[src/rtl/cbi980_pkg.sv]
// Shared constants and types for the CBI980 I2S codec engine.
package cbi980_pkg;

  localparam int SAMPLE_BITS = 24;
  localparam int SLOT_BITS   = 32;
  localparam int FRAME_BITS  = 64;
  localparam int RATE_W      = 3;
  localparam int BITCNT_W    = $clog2(FRAME_BITS);
  localparam int SLOT_W      = $clog2(SLOT_BITS);

  typedef enum logic [1:0] {
    RST_HOLD = 2'd0,
    SETTLE   = 2'd1,
    RUN      = 2'd2
  } init_state_t;

endpackage

[src/rtl/i2s_clkgen.sv]
// MCLK/SCLK prescaler with frame-aligned rate latch; emits one-cycle SCLK edge strobes.
module i2s_clkgen
  import cbi980_pkg::*;
(
  input  logic              clk,
  input  logic              rst,
  input  logic              run,
  input  logic              frame_wrap,
  input  logic [RATE_W-1:0] mclk_rate,
  input  logic [RATE_W-1:0] sclk_rate,
  output logic              mclk,
  output logic              sclk,
  output logic              sclk_rise,
  output logic              sclk_fall
);

  localparam int MCNT_W = (1 << RATE_W) - 1;
  localparam int SCNT_W = 2 * MCNT_W + 1;

  logic [RATE_W-1:0] mrate, srate;
  logic [MCNT_W-1:0] mcnt, mlim;
  logic [SCNT_W-1:0] scnt, slim;
  logic [4:0]        sexp;
  logic              stick;

  // SCLK half-period in clk cycles = 2^(mclk_rate + sclk_rate + 1)
  always_comb begin
    mlim = MCNT_W'((32'd1 << mrate) - 32'd1);
    sexp = 5'(mrate) + 5'(srate) + 5'd1;
    slim = SCNT_W'((32'd1 << sexp) - 32'd1);
  end

  assign stick     = run && (scnt >= slim);
  assign sclk_rise = stick && !sclk;
  assign sclk_fall = stick && sclk;

  always_ff @(posedge clk) begin
    if (rst) begin
      mrate <= mclk_rate;
      srate <= sclk_rate;
      mcnt  <= '0;
      mclk  <= 1'b0;
      scnt  <= '0;
      sclk  <= 1'b0;
    end else begin
      if (frame_wrap) begin
        mrate <= mclk_rate;
        srate <= sclk_rate;
      end
      // >= so a rate drop at the wrap cannot strand the counter above its limit
      if (mcnt >= mlim) begin
        mcnt <= '0;
        mclk <= ~mclk;
      end else begin
        mcnt <= mcnt + 1'b1;
      end
      if (!run) begin
        scnt <= '0;
        sclk <= 1'b0;
      end else if (stick) begin
        scnt <= '0;
        sclk <= ~sclk;
      end else begin
        scnt <= scnt + 1'b1;
      end
    end
  end

endmodule

[src/rtl/i2s_codec_engine.sv]
// I2S engine: codec power-up sequencing, 64-bit frame serialiser/deserialiser, FIFO strobes.
module i2s_codec_engine
  import cbi980_pkg::*;
#(
  parameter int RSTN_CYC = 256,
  parameter int INIT_CYC = 4096
) (
  input  logic                   clk,
  input  logic                   rst,
  input  logic [RATE_W-1:0]      mclk_rate,
  input  logic [RATE_W-1:0]      sclk_rate,
  output logic                   init_done,
  output logic                   codec_rstn,
  output logic                   codec_mclk,
  output logic                   codec_lrclk,
  output logic                   codec_sclk,
  output logic                   codec_sdin,
  input  logic                   codec_sdout,
  output logic [1:0]             aud_din_ack,
  input  logic [SAMPLE_BITS-1:0] aud_din0,
  input  logic [SAMPLE_BITS-1:0] aud_din1,
  output logic [1:0]             aud_dout_vld,
  output logic [SAMPLE_BITS-1:0] aud_dout
);

  localparam int CNT_W = $clog2((RSTN_CYC > INIT_CYC) ? RSTN_CYC : INIT_CYC) + 1;

  init_state_t            state, state_nxt;
  logic [CNT_W-1:0]       cnt, cnt_nxt;
  logic                   run, sclk_rise, sclk_fall, frame_wrap;
  logic [BITCNT_W-1:0]    bitcnt, bitcnt_nxt;
  logic [SLOT_W-1:0]      pos, pos_nxt;
  logic                   tx_slot_bit, rx_slot_bit;
  logic [SAMPLE_BITS-1:0] tx_sh, rx_sh;
  logic                   rx_done;

  always_ff @(posedge clk) begin
    if (rst) begin
      state <= RST_HOLD;
      cnt   <= '0;
    end else begin
      state <= state_nxt;
      cnt   <= cnt_nxt;
    end
  end

  always_comb begin
    state_nxt = state;
    cnt_nxt   = cnt + 1'b1;
    case (state)
      RST_HOLD: if (cnt == CNT_W'(RSTN_CYC - 1)) begin
        state_nxt = SETTLE;
        cnt_nxt   = '0;
      end
      SETTLE: if (cnt == CNT_W'(INIT_CYC - 1)) begin
        state_nxt = RUN;
        cnt_nxt   = '0;
      end
      default: cnt_nxt = '0;
    endcase
  end

  assign run        = (state == RUN);
  assign init_done  = run;
  assign codec_rstn = (state != RST_HOLD);

  i2s_clkgen u_clkgen (
    .clk        (clk),
    .rst        (rst),
    .run        (run),
    .frame_wrap (frame_wrap),
    .mclk_rate  (mclk_rate),
    .sclk_rate  (sclk_rate),
    .mclk       (codec_mclk),
    .sclk       (codec_sclk),
    .sclk_rise  (sclk_rise),
    .sclk_fall  (sclk_fall)
  );

  assign bitcnt_nxt  = bitcnt + BITCNT_W'(1);
  assign pos         = bitcnt[SLOT_W-1:0];
  assign pos_nxt     = bitcnt_nxt[SLOT_W-1:0];
  assign frame_wrap  = sclk_fall && (bitcnt == '1);
  assign tx_slot_bit = (pos_nxt != '0) && (pos_nxt <= SLOT_W'(SAMPLE_BITS));
  assign rx_slot_bit = (pos != '0) && (pos <= SLOT_W'(SAMPLE_BITS));

  always_ff @(posedge clk) begin
    if (rst) begin
      bitcnt       <= '1;
      codec_lrclk  <= 1'b0;
      codec_sdin   <= 1'b0;
      tx_sh        <= '0;
      rx_sh        <= '0;
      rx_done      <= 1'b0;
      aud_dout     <= '0;
      aud_din_ack  <= '0;
      aud_dout_vld <= '0;
    end else begin
      aud_din_ack  <= '0;
      aud_dout_vld <= '0;
      rx_done      <= 1'b0;
      if (sclk_fall) begin
        bitcnt      <= bitcnt_nxt;
        codec_lrclk <= bitcnt_nxt[BITCNT_W-1];
        if (pos_nxt == '0) aud_din_ack[bitcnt_nxt[BITCNT_W-1]] <= 1'b1;
        if (tx_slot_bit) begin
          codec_sdin <= tx_sh[SAMPLE_BITS-1];
          tx_sh      <= {tx_sh[SAMPLE_BITS-2:0], 1'b0};
        end else begin
          codec_sdin <= 1'b0;
        end
      end
      // ack is high for the cycle after the p=0 fall; sample lands on the edge ending it
      if (aud_din_ack[0])      tx_sh <= aud_din0;
      else if (aud_din_ack[1]) tx_sh <= aud_din1;
      if (sclk_rise && rx_slot_bit) begin
        rx_sh   <= {rx_sh[SAMPLE_BITS-2:0], codec_sdout};
        rx_done <= (pos == SLOT_W'(SAMPLE_BITS));
      end
      if (rx_done) begin
        aud_dout                           <= rx_sh;
        aud_dout_vld[bitcnt[BITCNT_W-1]] <= 1'b1;
      end
    end
  end

endmodule

[config.mk]
export PLATFORM = ihp-sg13g2
export DESIGN_NAME = i2s_codec_engine
export DESIGN_NICKNAME = d
export VERILOG_FILES = /design/src/rtl/cbi980_pkg.sv /design/src/rtl/i2s_clkgen.sv /design/src/rtl/i2s_codec_engine.sv
export SDC_FILE = /design/constraint.sdc
export NUM_CORES = 1
export LEC_CHECK = 0
export BUFFER_PORTS_ARGS = -buffer_cell sg13g2_buf_2
export CAP_MARGIN = 25
export CORE_MARGIN = 30
export CORE_UTILIZATION = 40
export CTS_BUF_LIST = sg13g2_buf_16
export DETAILED_ROUTE_END_ITERATION = 10
export GPL_TIMING_DRIVEN = 0
export PLACE_DENSITY = 0.56
export SYNTH_ARGS = -nofsm -noshare
export SYNTH_HDL_FRONTEND = slang
export SYNTH_HIERARCHICAL = 1
export SYNTH_SLANG_ARGS = --single-unit
[constraint.sdc]
create_clock -name clk -period 2.8 [get_ports clk]
set_clock_uncertainty 0.1 [all_clocks]
set_input_delay 0.14 -clock clk [delete_from_list [all_inputs] [get_ports clk]]
set_output_delay 0.14 -clock clk [all_outputs]
set_load 0.1 [all_outputs]
==> results of run 1 <==
registers in the layout, indices dropped and copies added, names as in the netlist, 2 cells and up:
| register | flops |
|---|---|
| u_clkgen/scnt | 15 |
| u_clkgen/srate | 3 |
| u_clkgen/mrate | 3 |
| aud_din_ack | 2 |
| tx_sh | 24 |
| bitcnt | 6 |
| u_clkgen/mcnt | 7 |
| aud_dout | 24 |
| cnt | 13 |
| rx_sh | 24 |
| state | 2 |
| aud_dout_vld | 2 |
routing by layer:
layer	up-vias	share of wire	GRT usage
Metal3	101	0.44	0.103
Metal2	2910	0.54	0.161
Metal4	4	0.019	0.00159
Metal1	3533	-	-
Metal5	-	0.00032	0
layout by cell type, fill, tap and decap left out, drive strengths merged, types with 31 or more instances in the layout:
cell         count
nand3           39
a21oi           88
tiehi          130
nand2           72
dlygate4sd3     31
buf            266
nor4            54
nor2            83
nand2b          52
dfrbpq         130
o21ai           69
path summary, 6_finish.rpt:
kind	startpoint	endpoint	slack [ns]	depth (start not counted)
worst max-delay path	u_clkgen/mrate[0]	u_clkgen/mrate[0]	0.12	18
worst min-delay path	aud_din1[0]	tx_sh[0]	0.03	3
worst max register to register	u_clkgen/mrate[0]	u_clkgen/mrate[0]	0.12	18
worst min register to register	tx_sh[15]	tx_sh[15]	0.18	2
cell usage after synthesis, types with 6 or more instances:
library cell and count:
sg13g2_and3_1 6, sg13g2_buf_2 13, sg13g2_dfrbpq_1 130, sg13g2_and2_1 11, sg13g2_nor3_1 27, sg13g2_a21o_1 8
sg13g2_nand3_1 39, sg13g2_inv_1 18, sg13g2_nand2b_1 52, sg13g2_buf_1 45, sg13g2_xor2_1 13, sg13g2_o21ai_1 69
sg13g2_nand2_1 72, sg13g2_a21oi_1 86, sg13g2_xnor2_1 26, sg13g2_nor4_1 53, sg13g2_mux2_1 6, sg13g2_nor2b_1 8
sg13g2_nand4_1 11, sg13g2_nor2_1 83, sg13g2_or2_1 10
area by class of cell:
class,count,area (sq um)
Timing Repair Buffer,187,1900
Fill cell,1738,13700
Clock inverter,2,10.9
Buffer,61,537
Sequential cell,130,6370
Tie cell,130,943
Inverter,18,99.8
Clock buffer,49,2220
Multi-Input combinational cell,602,5860
cell families (layout without fill, tap and decap cells):
logic type,after synthesis,after routing,share of synthesized area
and+or+nand+nor,384,384,0.267
AOI/OAI and AO/OA,172,172,0.127
DFF,130,130,0.499
buffers and inverters,82,317,0.0515
xor gates and xnor gates,39,39,0.0444
muxes,7,7,0.0101
other,2,130,0.00114
repair_timing:
action,4_1_cts,5_1_grt
hold endpoints to repair,31,0
hold buffers,31,0
resized for setup,21,28
setup buffers,9,10
setup endpoints to repair,58,54
pin swaps,7,8
through the flow:
| step | setup TNS (ns) | area (sq um) | hold slack, ns | total power, mW | cells |
|---|---|---|---|---|---|
| floorplan | 0 | 13700 | 0.0959 | 2.68 | 944 |
| global placement | -0.572 | 14500 | 0.178 | 2.74 | 1034 |
| detailed placement | -14.32 | 14900 | 0.180 | 2.74 | 1081 |
| CTS | 0 | 17700 | 0.0120 | 6.16 | 1171 |
| global route | -0.0879 | 17900 | 0.0164 | 6.30 | 1179 |
| finish | 0 | 17900 | 0.0326 | 6.14 | 1179 |
power groups by stage:
stage | sequential (mW) | clock (mW) | combinational [mW]
floorplan | 2.56 | 0 | 0.119
global placement | 2.56 | 0 | 0.177
detailed placement | 2.56 | 0 | 0.183
CTS | 2.55 | 3.40 | 0.216
global route | 2.55 | 3.50 | 0.250
finish | 2.55 | 3.37 | 0.225
worst max-delay path, cell delays in order, from the launching register on:
cell	delay (ns)
sg13g2_dfrbpq_1	0.19
sg13g2_buf_8	0.09
sg13g2_buf_2	0.11
sg13g2_a22oi_1	0.17
sg13g2_o21ai_1	0.14
sg13g2_a21o_1	0.14
sg13g2_a221oi_1	0.14
sg13g2_and4_1	0.19
sg13g2_a221oi_1	0.11
sg13g2_o21ai_1	0.12
sg13g2_buf_4	0.13
sg13g2_and3_1	0.12
sg13g2_buf_2	0.08
sg13g2_buf_2	0.12
sg13g2_and4_2	0.20
sg13g2_nand2_2	0.08
sg13g2_nor2_2	0.07
sg13g2_nor2_2	0.10
sg13g2_mux2_2	0.16
==> flow_summary.html, run 1 <==
<table>
<tr><th>Metric</th><th>Value</th></tr>
<tr><th colspan="2">Route</th></tr>
<tr><td>Final WL</td><td>27,700 um</td></tr>
<tr><td>Starting DRT DRC Count</td><td>328</td></tr>
<tr><td>Residual DRC</td><td>0</td></tr>
<tr><td>Routed length on Metal3</td><td>12,200 um</td></tr>
<tr><td>Metal4 routed WL</td><td>538 um</td></tr>
<tr><td>Total iterations of the first detailed-routing run</td><td>4</td></tr>
<tr><td>ANT nets after route</td><td>0</td></tr>
<tr><td>Vias/cell</td><td>5.55</td></tr>
<tr><td>Via count</td><td>6,548</td></tr>
<tr><td>Wire length per cell after detailed routing</td><td>23.5 um</td></tr>
<tr><td>Metal2 routed wirelength after detailed routing</td><td>14,900 um</td></tr>
<tr><th colspan="2">Logic synthesis</th></tr>
<tr><td>Share of Yosys cell area claimed by the top area cell type</td><td>0.499</td></tr>
<tr><td>Primary FF master, synth</td><td>sg13g2_dfrbpq_1</td></tr>
<tr><td>Most area-hungry cell type in the Yosys netlist</td><td>sg13g2_dfrbpq_1</td></tr>
<tr><td>Synthesized area divided by synthesized cell count</td><td>15.6 sq um</td></tr>
<tr><td>Post-synthesis sequential element count</td><td>130</td></tr>
<tr><td>Mapped Cells</td><td>816</td></tr>
<tr><td>Number of warning messages in the yosys log</td><td>4</td></tr>
<tr><td>Cells taking the most area after synthesis</td><td>sg13g2_dfrbpq_1, sg13g2_a21oi_1, sg13g2_o21ai_1, sg13g2_nor2_1, sg13g2_nor4_1</td></tr>
<tr><td>Number of distinct library cells after synthesis</td><td>34</td></tr>
<tr><td>Cell area after synthesis</td><td>12,800 sq um</td></tr>
<tr><td>Share of synthesized area occupied by flip-flops and latches</td><td>0.499</td></tr>
<tr><th colspan="2">Power</th></tr>
<tr><td>Combinational share of power</td><td>0.037</td></tr>
<tr><td>Power per cell area</td><td>342 nW/um^2</td></tr>
<tr><td>Switching share of power</td><td>0.158</td></tr>
<tr><td>Cell internal pwr</td><td>5.16 mW</td></tr>
<tr><td>Leakage power</td><td>974 nW</td></tr>
<tr><td>Portion of total power attributed to the clock network</td><td>0.549</td></tr>
<tr><td>Net Switching</td><td>973 uW</td></tr>
<tr><td>Sequential fraction of design power</td><td>0.415</td></tr>
<tr><td>Max rail drop VDD</td><td>5840 uV</td></tr>
<tr><th colspan="2">Clock tree</th></tr>
<tr><td>Clock buffer depth</td><td>3</td></tr>
<tr><td>Clock buffer count from CTS</td><td>49</td></tr>
<tr><td>H-tree lvl count</td><td>5</td></tr>
<tr><td>Clock tree root buffer cell</td><td>sg13g2_buf_16</td></tr>
<tr><td>Clock edge transition at the registers on the reported setup and hold paths</td><td>0.02 ns</td></tr>
<tr><td>CTS tree</td><td>built</td></tr>
<tr><td>Clock latency of the later-clocked register in the worst-skew pair</td><td>0.29 ns</td></tr>
<tr><td>Clock sink total</td><td>130</td></tr>
<tr><th colspan="2">Worst setup path</th></tr>
<tr><td>Category of the worst setup path capture point</td><td>register</td></tr>
<tr><td>Path type of the worst setup path</td><td>register to register</td></tr>
<tr><td>Critical path data arrival time</td><td>2.74 ns</td></tr>
<tr><td>Element type at the critical path start</td><td>register</td></tr>
<tr><td>Maximum fanout along the worst path</td><td>8</td></tr>
<tr><td>Data required time of the critical path</td><td>2.86 ns</td></tr>
<tr><th colspan="2">Die</th></tr>
<tr><td>Row count</td><td>47</td></tr>
<tr><td>IO Pins</td><td>91</td></tr>
<tr><td>Inserted tap cell count</td><td>0</td></tr>
<tr><td>Core Footprint</td><td>31,600 sq um</td></tr>
<tr><td>Die area</td><td>56,900 sq um</td></tr>
<tr><td>Die height</td><td>239 um</td></tr>
<tr><td>Starting Density</td><td>0.403</td></tr>
<tr><td>Overall die width</td><td>239 um</td></tr>
<tr><th colspan="2">STA</th></tr>
<tr><td>Final Max Slew Viols</td><td>0</td></tr>
<tr><td>Final hold viol count</td><td>0</td></tr>
<tr><td>Setup violation total in the final timing report</td><td>0</td></tr>
<tr><td>Final clock period utilization by the worst path</td><td>0.956</td></tr>
<tr><td>Relative slew margins</td><td>0.846</td></tr>
<tr><td>Max-fanout violation count</td><td>1</td></tr>
<tr><td>Fmax</td><td>0.373 GHz</td></tr>
<tr><td>Slew of the pin with the lowest slew margin</td><td>0.387 ns</td></tr>
<tr><td>Worst Slack Setup Final</td><td>0.122 ns</td></tr>
<tr><td>Clock period minus worst slack</td><td>2.68 ns</td></tr>
<tr><th colspan="2">Place</th></tr>
<tr><td>Count of port buffers added during placement</td><td>90</td></tr>
<tr><td>Post-DP HPWL</td><td>20,400 um</td></tr>
<tr><td>Pre-CTS worst setup slack</td><td>-0.405 ns</td></tr>
<tr><td>GP Congestion</td><td>0.527</td></tr>
<tr><th colspan="2">Outcome</th></tr>
<tr><td>Failing checks</td><td>fanout limit</td></tr>
<tr><td>Outcome</td><td>complete, but fails checks</td></tr>
<tr><th colspan="2">Global routing</th></tr>
<tr><td>Pin count of the biggest net entering global routing</td><td>17</td></tr>
<tr><td>Wire length of the first global-routing pass</td><td>43,700 um</td></tr>
<tr><td>Number of global-route vias before repair</td><td>6,771</td></tr>
<tr><td>Number of antenna violations at the first check in global routing</td><td>0</td></tr>
<tr><td>Aggregate global routing overflow</td><td>0</td></tr>
<tr><td>Combined global-route utilization of all metal layers</td><td>0.0647</td></tr>
<tr><th colspan="2">Worst hold path</th></tr>
<tr><td>Path category of the worst min-delay check</td><td>input pin to register</td></tr>
<tr><th colspan="2">Finish</th></tr>
<tr><td>Finished Core Util</td><td>0.567</td></tr>
<tr><td>Inserted Diodes</td><td>0</td></tr>
<tr><td>Fraction of layout cells with a size suffix above 1</td><td>0.170</td></tr>
<tr><td>Net total in the final layout</td><td>1,236</td></tr>
<tr><td>Relative area change from synthesis to final layout</td><td>40.6%</td></tr>
<tr><th colspan="2">Flow run</th></tr>
<tr><td>Reported max-cap violation count</td><td>0</td></tr>
</table>
(Power assumes the default switching activity.)
==> run 2: changes to the inputs <==
--- a/config.mk
+++ b/config.mk
@@ -5,7 +5,7 @@
 export SDC_FILE = /design/constraint.sdc
 export NUM_CORES = 1
 export LEC_CHECK = 0
-export BUFFER_PORTS_ARGS = -buffer_cell sg13g2_buf_2
+export BUFFER_PORTS_ARGS = -buffer_cell sg13g2_buf_1
 export CAP_MARGIN = 25
 export CORE_MARGIN = 30
 export CORE_UTILIZATION = 40
==> run 2 against run 1 <==
The run still ends with fanout limit unresolved. Final area fell by 0.95%. Critical path depth grew 1. Global-route usage fell by 0.067 points. Core utilization fell by 0.54 points. Via count is the same. Largest cell class unchanged.
==> flow_summary.html, run 2 (synthesis results as in run 1) <==
<table>
<tr><th>Metric</th><th>Value</th></tr>
<tr><th colspan="2">Global routing</th></tr>
<tr><td>Number of global-route vias before repair</td><td>6,687</td></tr>
<tr><td>Combined global-route utilization of all metal layers</td><td>0.0641</td></tr>
<tr><td>Number of antenna violations at the first check in global routing</td><td>0</td></tr>
<tr><td>Wire length of the first global-routing pass</td><td>43,100 um</td></tr>
<tr><td>Aggregate global routing overflow</td><td>0</td></tr>
<tr><td>Pin count of the biggest net entering global routing</td><td>17</td></tr>
<tr><th colspan="2">Place</th></tr>
<tr><td>GP Congestion</td><td>0.530</td></tr>
<tr><td>Post-DP Area</td><td>14,700 sq um</td></tr>
<tr><td>Pre-CTS worst setup slack</td><td>-0.430 ns</td></tr>
<tr><td>Count of port buffers added during placement</td><td>90</td></tr>
<tr><td>Post-DP HPWL</td><td>20,200 um</td></tr>
<tr><th colspan="2">Flow run</th></tr>
<tr><td>Reported max-cap violation count</td><td>0</td></tr>
<tr><th colspan="2">Route</th></tr>
<tr><td>Wire length per cell after detailed routing</td><td>23.1 um</td></tr>
<tr><td>Final WL</td><td>27,300 um</td></tr>
<tr><td>ANT nets after route</td><td>0</td></tr>
<tr><td>Vias/cell</td><td>5.55</td></tr>
<tr><td>Total iterations of the first detailed-routing run</td><td>4</td></tr>
<tr><td>Via count</td><td>6,548</td></tr>
<tr><td>Residual DRC</td><td>0</td></tr>
<tr><td>Starting DRT DRC Count</td><td>294</td></tr>
<tr><th colspan="2">Finish</th></tr>
<tr><td>Most common cell after layout, fill and taps aside</td><td>sg13g2_buf_1</td></tr>
<tr><td>Inserted Diodes</td><td>0</td></tr>
<tr><td>Fraction of layout cells with a size suffix above 1</td><td>0.0925</td></tr>
<tr><td>Post-layout instance area</td><td>17,800 sq um</td></tr>
<tr><td>Relative area change from synthesis to final layout</td><td>39.3%</td></tr>
<tr><td>Net total in the final layout</td><td>1,236</td></tr>
<tr><td>Commonest non-fill, non-tap cells in the layout</td><td>sg13g2_buf_1, sg13g2_tiehi, sg13g2_dfrbpq_1, sg13g2_a21oi_1, sg13g2_nor2_1</td></tr>
<tr><td>Number of fillers in the final layout</td><td>1,759</td></tr>
<tr><td>Registers with the most flip-flops</td><td>aud_dout x24, rx_sh x24, tx_sh x24</td></tr>
<tr><th colspan="2">STA</th></tr>
<tr><td>Final Max Slew Viols</td><td>0</td></tr>
<tr><td>Worst Slack Setup Final</td><td>0.187 ns</td></tr>
<tr><td>Unrepaired setup endpoints after global routing</td><td>false</td></tr>
<tr><td>Max-fanout violation count</td><td>1</td></tr>
<tr><td>Setup violation total in the final timing report</td><td>0</td></tr>
<tr><td>Fmax</td><td>0.383 GHz</td></tr>
<tr><td>Slew of the pin with the lowest slew margin</td><td>0.473 ns</td></tr>
<tr><td>Final hold viol count</td><td>0</td></tr>
<tr><td>Clock period minus worst slack</td><td>2.61 ns</td></tr>
<tr><td>Final clock period utilization by the worst path</td><td>0.933</td></tr>
<tr><td>Relative slew margins</td><td>0.811</td></tr>
<tr><th colspan="2">Clock tree</th></tr>
<tr><td>H-tree lvl count</td><td>5</td></tr>
<tr><td>Clock latency of the later-clocked register in the worst-skew pair</td><td>0.29 ns</td></tr>
<tr><td>CTS tree</td><td>built</td></tr>
<tr><td>Clock sink total</td><td>130</td></tr>
<tr><td>Clock buffer depth</td><td>3</td></tr>
<tr><td>Clock tree root buffer cell</td><td>sg13g2_buf_16</td></tr>
<tr><td>Clock edge transition at the registers on the reported setup and hold paths</td><td>0.02 ns</td></tr>
<tr><td>Clock buffer count from CTS</td><td>49</td></tr>
<tr><th colspan="2">Outcome</th></tr>
<tr><td>Outcome</td><td>complete, but fails checks</td></tr>
<tr><td>Failing checks</td><td>fanout limit</td></tr>
<tr><th colspan="2">Power</th></tr>
<tr><td>Final total power</td><td>6.13 mW</td></tr>
<tr><td>Max rail drop VDD</td><td>7220 uV</td></tr>
<tr><td>Leakage power</td><td>980 nW</td></tr>
<tr><td>Power per cell area</td><td>345 nW/um^2</td></tr>
<tr><th colspan="2">Worst setup path</th></tr>
<tr><td>Data required time of the critical path</td><td>2.87 ns</td></tr>
<tr><td>Path type of the worst setup path</td><td>register to register</td></tr>
<tr><td>Element type at the critical path start</td><td>register</td></tr>
<tr><td>Critical path data arrival time</td><td>2.68 ns</td></tr>
<tr><td>Category of the worst setup path capture point</td><td>register</td></tr>
<tr><td>Maximum fanout along the worst path</td><td>8</td></tr>
<tr><th colspan="2">Die</th></tr>
<tr><td>Inserted tap cell count</td><td>0</td></tr>
<tr><td>Overall die width</td><td>239 um</td></tr>
<tr><td>Starting Density</td><td>0.403</td></tr>
<tr><td>Die area</td><td>56,900 sq um</td></tr>
<tr><td>Row count</td><td>47</td></tr>
<tr><td>Core Footprint</td><td>31,600 sq um</td></tr>
<tr><td>IO Pins</td><td>91</td></tr>
<tr><td>Die height</td><td>239 um</td></tr>
<tr><th colspan="2">Worst hold path</th></tr>
<tr><td>Path category of the worst min-delay check</td><td>input pin to register</td></tr>
</table>
-- run 2: cell types whose count changed in the layout (fill, tap and decap cells not counted), moves of 4 or more --
cell           change
sg13g2_buf_8       +4
sg13g2_buf_1      +86
sg13g2_nor4_1      +4
sg13g2_nor4_2      -4
sg13g2_buf_4       -4
sg13g2_buf_2      -86
-- run 2: stage by stage --
stage           util  hold WS, ns  instances  TNS [ns]
2_1_floorplan      -       0.0959        944         0
3_3_place_gp   0.453        0.178       1034    -0.503
3_5_place_dp   0.464        0.182       1081    -15.31
4_1_cts        0.555      0.00365       1172         0
5_1_grt        0.562      0.00727       1179         0
6_report       0.562       0.0249       1179         0
-- run 2: cell type report --
class,instances,area [sq um],share of cell area
Buffer,61,543,0.0305
Clock buffer,49,2220,0.125
Clock inverter,2,10.9,0.000612
Inverter,18,103,0.00582
Multi-Input combinational cell,602,5810,0.327
Sequential cell,130,6370,0.358
Tie cell,130,943,0.0531
Timing Repair Buffer,187,1780,0.100
-- run 2: where the power goes --
part	total [mW]	switching, mW	internal (mW)
clock network	3.37	0.836	2.53
logic	0.214	0.118	0.0960
registers	2.55	0.0160	2.53
total	6.13	0.970	5.16
-- run 2: path summary, 6_finish.rpt --
path / start / endpoint / slack (ns) / cells past startpoint
max: u_clkgen/mrate[0] / u_clkgen/mrate[0] / 0.19 / 19
min: aud_din1[6] / tx_sh[6] / 0.02 / 5
max reg2reg: u_clkgen/mrate[0] / u_clkgen/mrate[0] / 0.19 / 19
min reg2reg: tx_sh[20] / tx_sh[20] / 0.19 / 2
-- run 2: critical path, cell delays in order, from the launching register on --
cell and delay [ns]:
sg13g2_dfrbpq_1 0.19, sg13g2_buf_8 0.09, sg13g2_buf_4 0.09, sg13g2_a22oi_1 0.16
sg13g2_o21ai_1 0.14, sg13g2_a21o_1 0.14, sg13g2_a221oi_1 0.13, sg13g2_and4_1 0.19
sg13g2_a221oi_1 0.10, sg13g2_o21ai_1 0.12, sg13g2_buf_4 0.13, sg13g2_and3_1 0.12
sg13g2_buf_2 0.08, sg13g2_buf_2 0.12, sg13g2_and4_2 0.19, sg13g2_nand2_2 0.07
sg13g2_nor2_2 0.07, sg13g2_nor2_2 0.04, sg13g2_buf_8 0.09, sg13g2_mux2_2 0.14
-- run 2: repair_timing --
item                                    CTS  global route
endpoints found under the setup margin   58            54
resized for setup                        20            31
setup buffers                            10             9
endpoints found under the hold margin    31             0
pin swaps                                 8             6
hold buffers                             31             0
-- run 2: layer usage --
metal	vias to the layer above	wire length, um	GRT usage	part of all wire
Metal1	3528	-	-	-
Metal3	97	11900	0.101	0.44
Metal5	-	11	0	0.00040
Metal4	4	351	0	0.013
Metal2	2919	15000	0.162	0.55
==> run 3: changes to the inputs <==
--- a/config.mk
+++ b/config.mk
@@ -5,14 +5,16 @@
 export SDC_FILE = /design/constraint.sdc
 export NUM_CORES = 1
 export LEC_CHECK = 0
-export BUFFER_PORTS_ARGS = -buffer_cell sg13g2_buf_1
 export CAP_MARGIN = 25
+export CELL_PAD_IN_SITES_DETAIL_PLACEMENT = 0
+export CELL_PAD_IN_SITES_GLOBAL_PLACEMENT = 1
 export CORE_MARGIN = 30
 export CORE_UTILIZATION = 40
 export CTS_BUF_LIST = sg13g2_buf_16
 export DETAILED_ROUTE_END_ITERATION = 10
+export DONT_BUFFER_PORTS = 1
 export GPL_TIMING_DRIVEN = 0
-export PLACE_DENSITY = 0.56
+export PLACE_DENSITY = 0.65
 export SYNTH_ARGS = -nofsm -noshare
 export SYNTH_HDL_FRONTEND = slang
 export SYNTH_HIERARCHICAL = 1
==> run 3 against run 2 <==
The flow still finishes with violations (fanout limit). Critical path depth decreased by 1. Worst hold slack improved by 0.0051 ns. Sequential power about the same. Largest cell class unchanged.
==> flow_summary.html, run 3 (synthesis results as in run 1) <==
<table>
<tr><th>Metric</th><th>Value</th></tr>
<tr><th colspan="2">Worst setup path</th></tr>
<tr><td>Endpoint of the worst register-to-register path</td><td>rx_sh[7]</td></tr>
<tr><td>Critical path cell sequence</td><td>buf_8 &gt; buf_4 &gt; or2_1 &gt; nand3b_1 &gt; a22oi_1 &gt; xnor2_1 &gt; and4_1 &gt; a221oi_1 &gt; o21ai_1 &gt; buf_4 &gt; buf_8 &gt; buf_8 &gt; and2_2 &gt; inv_4 &gt; buf_1 &gt; buf_4 &gt; nor4_1 &gt; nor4_1</td></tr>
<tr><td>Element type at the critical path start</td><td>register</td></tr>
<tr><td>Reg2Reg Setup Slack</td><td>0.18 ns</td></tr>
<tr><td>Data required time of the critical path</td><td>2.85 ns</td></tr>
<tr><td>Setup crit start</td><td>u_clkgen/mrate[1]</td></tr>
<tr><td>CP peak stage delay</td><td>0.21 ns</td></tr>
<tr><td>Path type of the worst setup path</td><td>register to register</td></tr>
<tr><td>Reg2reg path depth</td><td>18</td></tr>
<tr><td>Slowest stage cell on the critical path</td><td>sg13g2_dfrbpq_1</td></tr>
<tr><td>Category of the worst setup path capture point</td><td>register</td></tr>
<tr><td>Critical path data arrival time</td><td>2.67 ns</td></tr>
<tr><td>Bufs and invs on worst path</td><td>8</td></tr>
<tr><td>Launch point of the worst reg-to-reg path</td><td>u_clkgen/mrate[1]</td></tr>
<tr><td>CP top delay family</td><td>simple AND/OR/NAND/NOR gates</td></tr>
<tr><td>Maximum fanout along the worst path</td><td>8</td></tr>
<tr><th colspan="2">Finish</th></tr>
<tr><td>Relative area change from synthesis to final layout</td><td>39.0%</td></tr>
<tr><td>Finished Core Util</td><td>0.561</td></tr>
<tr><td>Registers with the most flip-flops</td><td>aud_dout x24, rx_sh x24, tx_sh x24</td></tr>
<tr><td>Commonest non-fill, non-tap cells in the layout</td><td>sg13g2_tiehi, sg13g2_dfrbpq_1, sg13g2_buf_1, sg13g2_a21oi_1, sg13g2_nor2_1</td></tr>
<tr><td>Net total in the final layout</td><td>1,182</td></tr>
<tr><td>Fraction of layout cells with a size suffix above 1</td><td>0.104</td></tr>
<tr><td>Number of fillers in the final layout</td><td>1,714</td></tr>
<tr><td>Post-layout instance area</td><td>17,700 sq um</td></tr>
<tr><td>Most common cell after layout, fill and taps aside</td><td>sg13g2_tiehi</td></tr>
<tr><td>Inserted Diodes</td><td>0</td></tr>
<tr><th colspan="2">Die</th></tr>
<tr><td>Die height</td><td>239 um</td></tr>
<tr><td>Core Footprint</td><td>31,600 sq um</td></tr>
<tr><td>Die area</td><td>56,900 sq um</td></tr>
<tr><td>Overall die width</td><td>239 um</td></tr>
<tr><td>Inserted tap cell count</td><td>0</td></tr>
<tr><td>IO Pins</td><td>91</td></tr>
<tr><td>Row count</td><td>47</td></tr>
<tr><td>Starting Density</td><td>0.403</td></tr>
<tr><th colspan="2">Outcome</th></tr>
<tr><td>Failing checks</td><td>fanout limit</td></tr>
<tr><td>Outcome</td><td>complete, but fails checks</td></tr>
<tr><th colspan="2">STA</th></tr>
<tr><td>Fmax</td><td>0.382 GHz</td></tr>
<tr><td>Clock period minus worst slack</td><td>2.62 ns</td></tr>
<tr><td>Slew of the pin with the lowest slew margin</td><td>1.15 ns</td></tr>
<tr><td>Final hold viol count</td><td>0</td></tr>
<tr><td>Final Max Slew Viols</td><td>0</td></tr>
<tr><td>Worst Slack Setup Final</td><td>0.185 ns</td></tr>
<tr><td>Final-layout setup total negative slack</td><td>0 ns</td></tr>
<tr><td>Max-fanout violation count</td><td>1</td></tr>
<tr><td>Final clock period utilization by the worst path</td><td>0.934</td></tr>
<tr><td>Relative slew margins</td><td>0.541</td></tr>
<tr><td>Setup violation total in the final timing report</td><td>0</td></tr>
<tr><th colspan="2">Global routing</th></tr>
<tr><td>Number of antenna violations at the first check in global routing</td><td>0</td></tr>
<tr><td>Pin count of the biggest net entering global routing</td><td>17</td></tr>
<tr><td>Wire length of the first global-routing pass</td><td>43,900 um</td></tr>
<tr><td>Number of global-route vias before repair</td><td>6,586</td></tr>
<tr><td>Aggregate global routing overflow</td><td>0</td></tr>
<tr><td>Combined global-route utilization of all metal layers</td><td>0.0652</td></tr>
<tr><th colspan="2">Route</th></tr>
<tr><td>Total iterations of the first detailed-routing run</td><td>4</td></tr>
<tr><td>Final WL</td><td>28,400 um</td></tr>
<tr><td>Via count</td><td>6,481</td></tr>
<tr><td>Starting DRT DRC Count</td><td>329</td></tr>
<tr><td>Wire length per cell after detailed routing</td><td>25.3 um</td></tr>
<tr><td>ANT nets after route</td><td>0</td></tr>
<tr><td>Vias/cell</td><td>5.76</td></tr>
<tr><td>Residual DRC</td><td>0</td></tr>
<tr><th colspan="2">Clock tree</th></tr>
<tr><td>H-tree lvl count</td><td>5</td></tr>
<tr><td>Clock buffer depth</td><td>3</td></tr>
<tr><td>Clock latency of the later-clocked register in the worst-skew pair</td><td>0.28 ns</td></tr>
<tr><td>Clock edge transition at the registers on the reported setup and hold paths</td><td>0.02 ns</td></tr>
<tr><td>Clock sink total</td><td>130</td></tr>
<tr><td>CTS tree</td><td>built</td></tr>
<tr><td>Clock buffer count from CTS</td><td>49</td></tr>
<tr><td>Clock tree root buffer cell</td><td>sg13g2_buf_16</td></tr>
<tr><th colspan="2">Place</th></tr>
<tr><td>Count of port buffers added during placement</td><td>0</td></tr>
<tr><td>GP Congestion</td><td>0.541</td></tr>
<tr><td>Post-DP Area</td><td>14,000 sq um</td></tr>
<tr><td>Pre-CTS worst setup slack</td><td>-0.448 ns</td></tr>
<tr><td>Post-DP HPWL</td><td>21,500 um</td></tr>
<tr><th colspan="2">Power</th></tr>
<tr><td>Combinational share of power</td><td>0.034</td></tr>
<tr><td>Switching share of power</td><td>0.157</td></tr>
<tr><td>Portion of total power attributed to the clock network</td><td>0.549</td></tr>
<tr><td>Max rail drop VDD</td><td>7750 uV</td></tr>
<tr><td>Power per cell area</td><td>345 nW/um^2</td></tr>
<tr><td>Net Switching</td><td>962 uW</td></tr>
<tr><td>Leakage power</td><td>996 nW</td></tr>
<tr><td>Final total power</td><td>6.12 mW</td></tr>
<tr><td>Sequential fraction of design power</td><td>0.417</td></tr>
<tr><td>Cell internal pwr</td><td>5.15 mW</td></tr>
<tr><th colspan="2">Worst hold path</th></tr>
<tr><td>Path category of the worst min-delay check</td><td>input pin to register</td></tr>
<tr><td>Destination of the worst hold path</td><td>tx_sh[23]</td></tr>
<tr><td>Hold Crit Depth</td><td>4</td></tr>
<tr><td>Hold wc startpoint</td><td>aud_din1[23]</td></tr>
<tr><th colspan="2">Flow run</th></tr>
<tr><td>Reported max-cap violation count</td><td>0</td></tr>
</table>
[run 3: layer usage]
| layer | vias up | global-route usage | routed length [um] |
|---|---|---|---|
| Metal1 | 3426 | - | - |
| Metal2 | 2917 | 0.160 | 15000 |
| Metal3 | 138 | 0.106 | 12600 |
| Metal4 | 0 | 0.000605 | 782 |
| Metal5 | - | 0 | 0 |
[run 3: worst max path at each step]
stage                              endpoint  slack, ns  cells past startpoint
after floorplan           u_clkgen/mrate[0]       0.39                     17
after global placement    u_clkgen/mrate[0]      -0.09                     16
after detailed placement  u_clkgen/mrate[0]      -0.45                     19
after CTS                 u_clkgen/mrate[0]    0.00009                     20
after global routing               rx_sh[7]      -0.02                     19
final                              rx_sh[7]       0.18                     18
[run 3: layout make-up]
cell class | instances | area [sq um] | share of cell area
Buffer | 61 | 559 | 0.0315
Sequential cell | 130 | 6370 | 0.359
Clock inverter | 2 | 10.9 | 0.000614
Clock buffer | 49 | 2220 | 0.125
Tie cell | 130 | 943 | 0.0532
Multi-Input combinational cell | 602 | 5920 | 0.334
Timing Repair Buffer | 133 | 1610 | 0.0908
Inverter | 18 | 103 | 0.00583
[run 3: through the flow]
stage / hold slack, ns / std cells
after floorplan: 0.0959 / 944
after global routing: 0.0457 / 1125
after detailed placement: 0.109 / 991
after global placement: 0.103 / 944
after CTS: -0.0125 / 1111
final: 0.0300 / 1125
[run 3: repair_timing]
item / in CTS / in global routing
hold buffers: 57 / 1
setup buffers: 13 / 16
hold endpoints to repair: 34 / 4
gates resized for setup: 21 / 41
pin swaps: 8 / 18
endpoints found under the setup margin: 58 / 54
[run 3: worst min-delay path, stage by stage]
cell            delay (ns)
sg13g2_nand2_1        0.04
sg13g2_a21oi_1        0.06
sg13g2_a21oi_1        0.07
sg13g2_o21ai_1        0.06
[run 3: power groups by stage]
stage	logic (mW)	registers, mW	clock network (mW)
6_report	0.208	2.55	3.36
5_1_grt	0.229	2.55	3.48
4_1_cts	0.191	2.55	3.39
3_5_place_dp	0.154	2.57	0
3_3_place_gp	0.144	2.57	0
2_1_floorplan	0.119	2.56	0
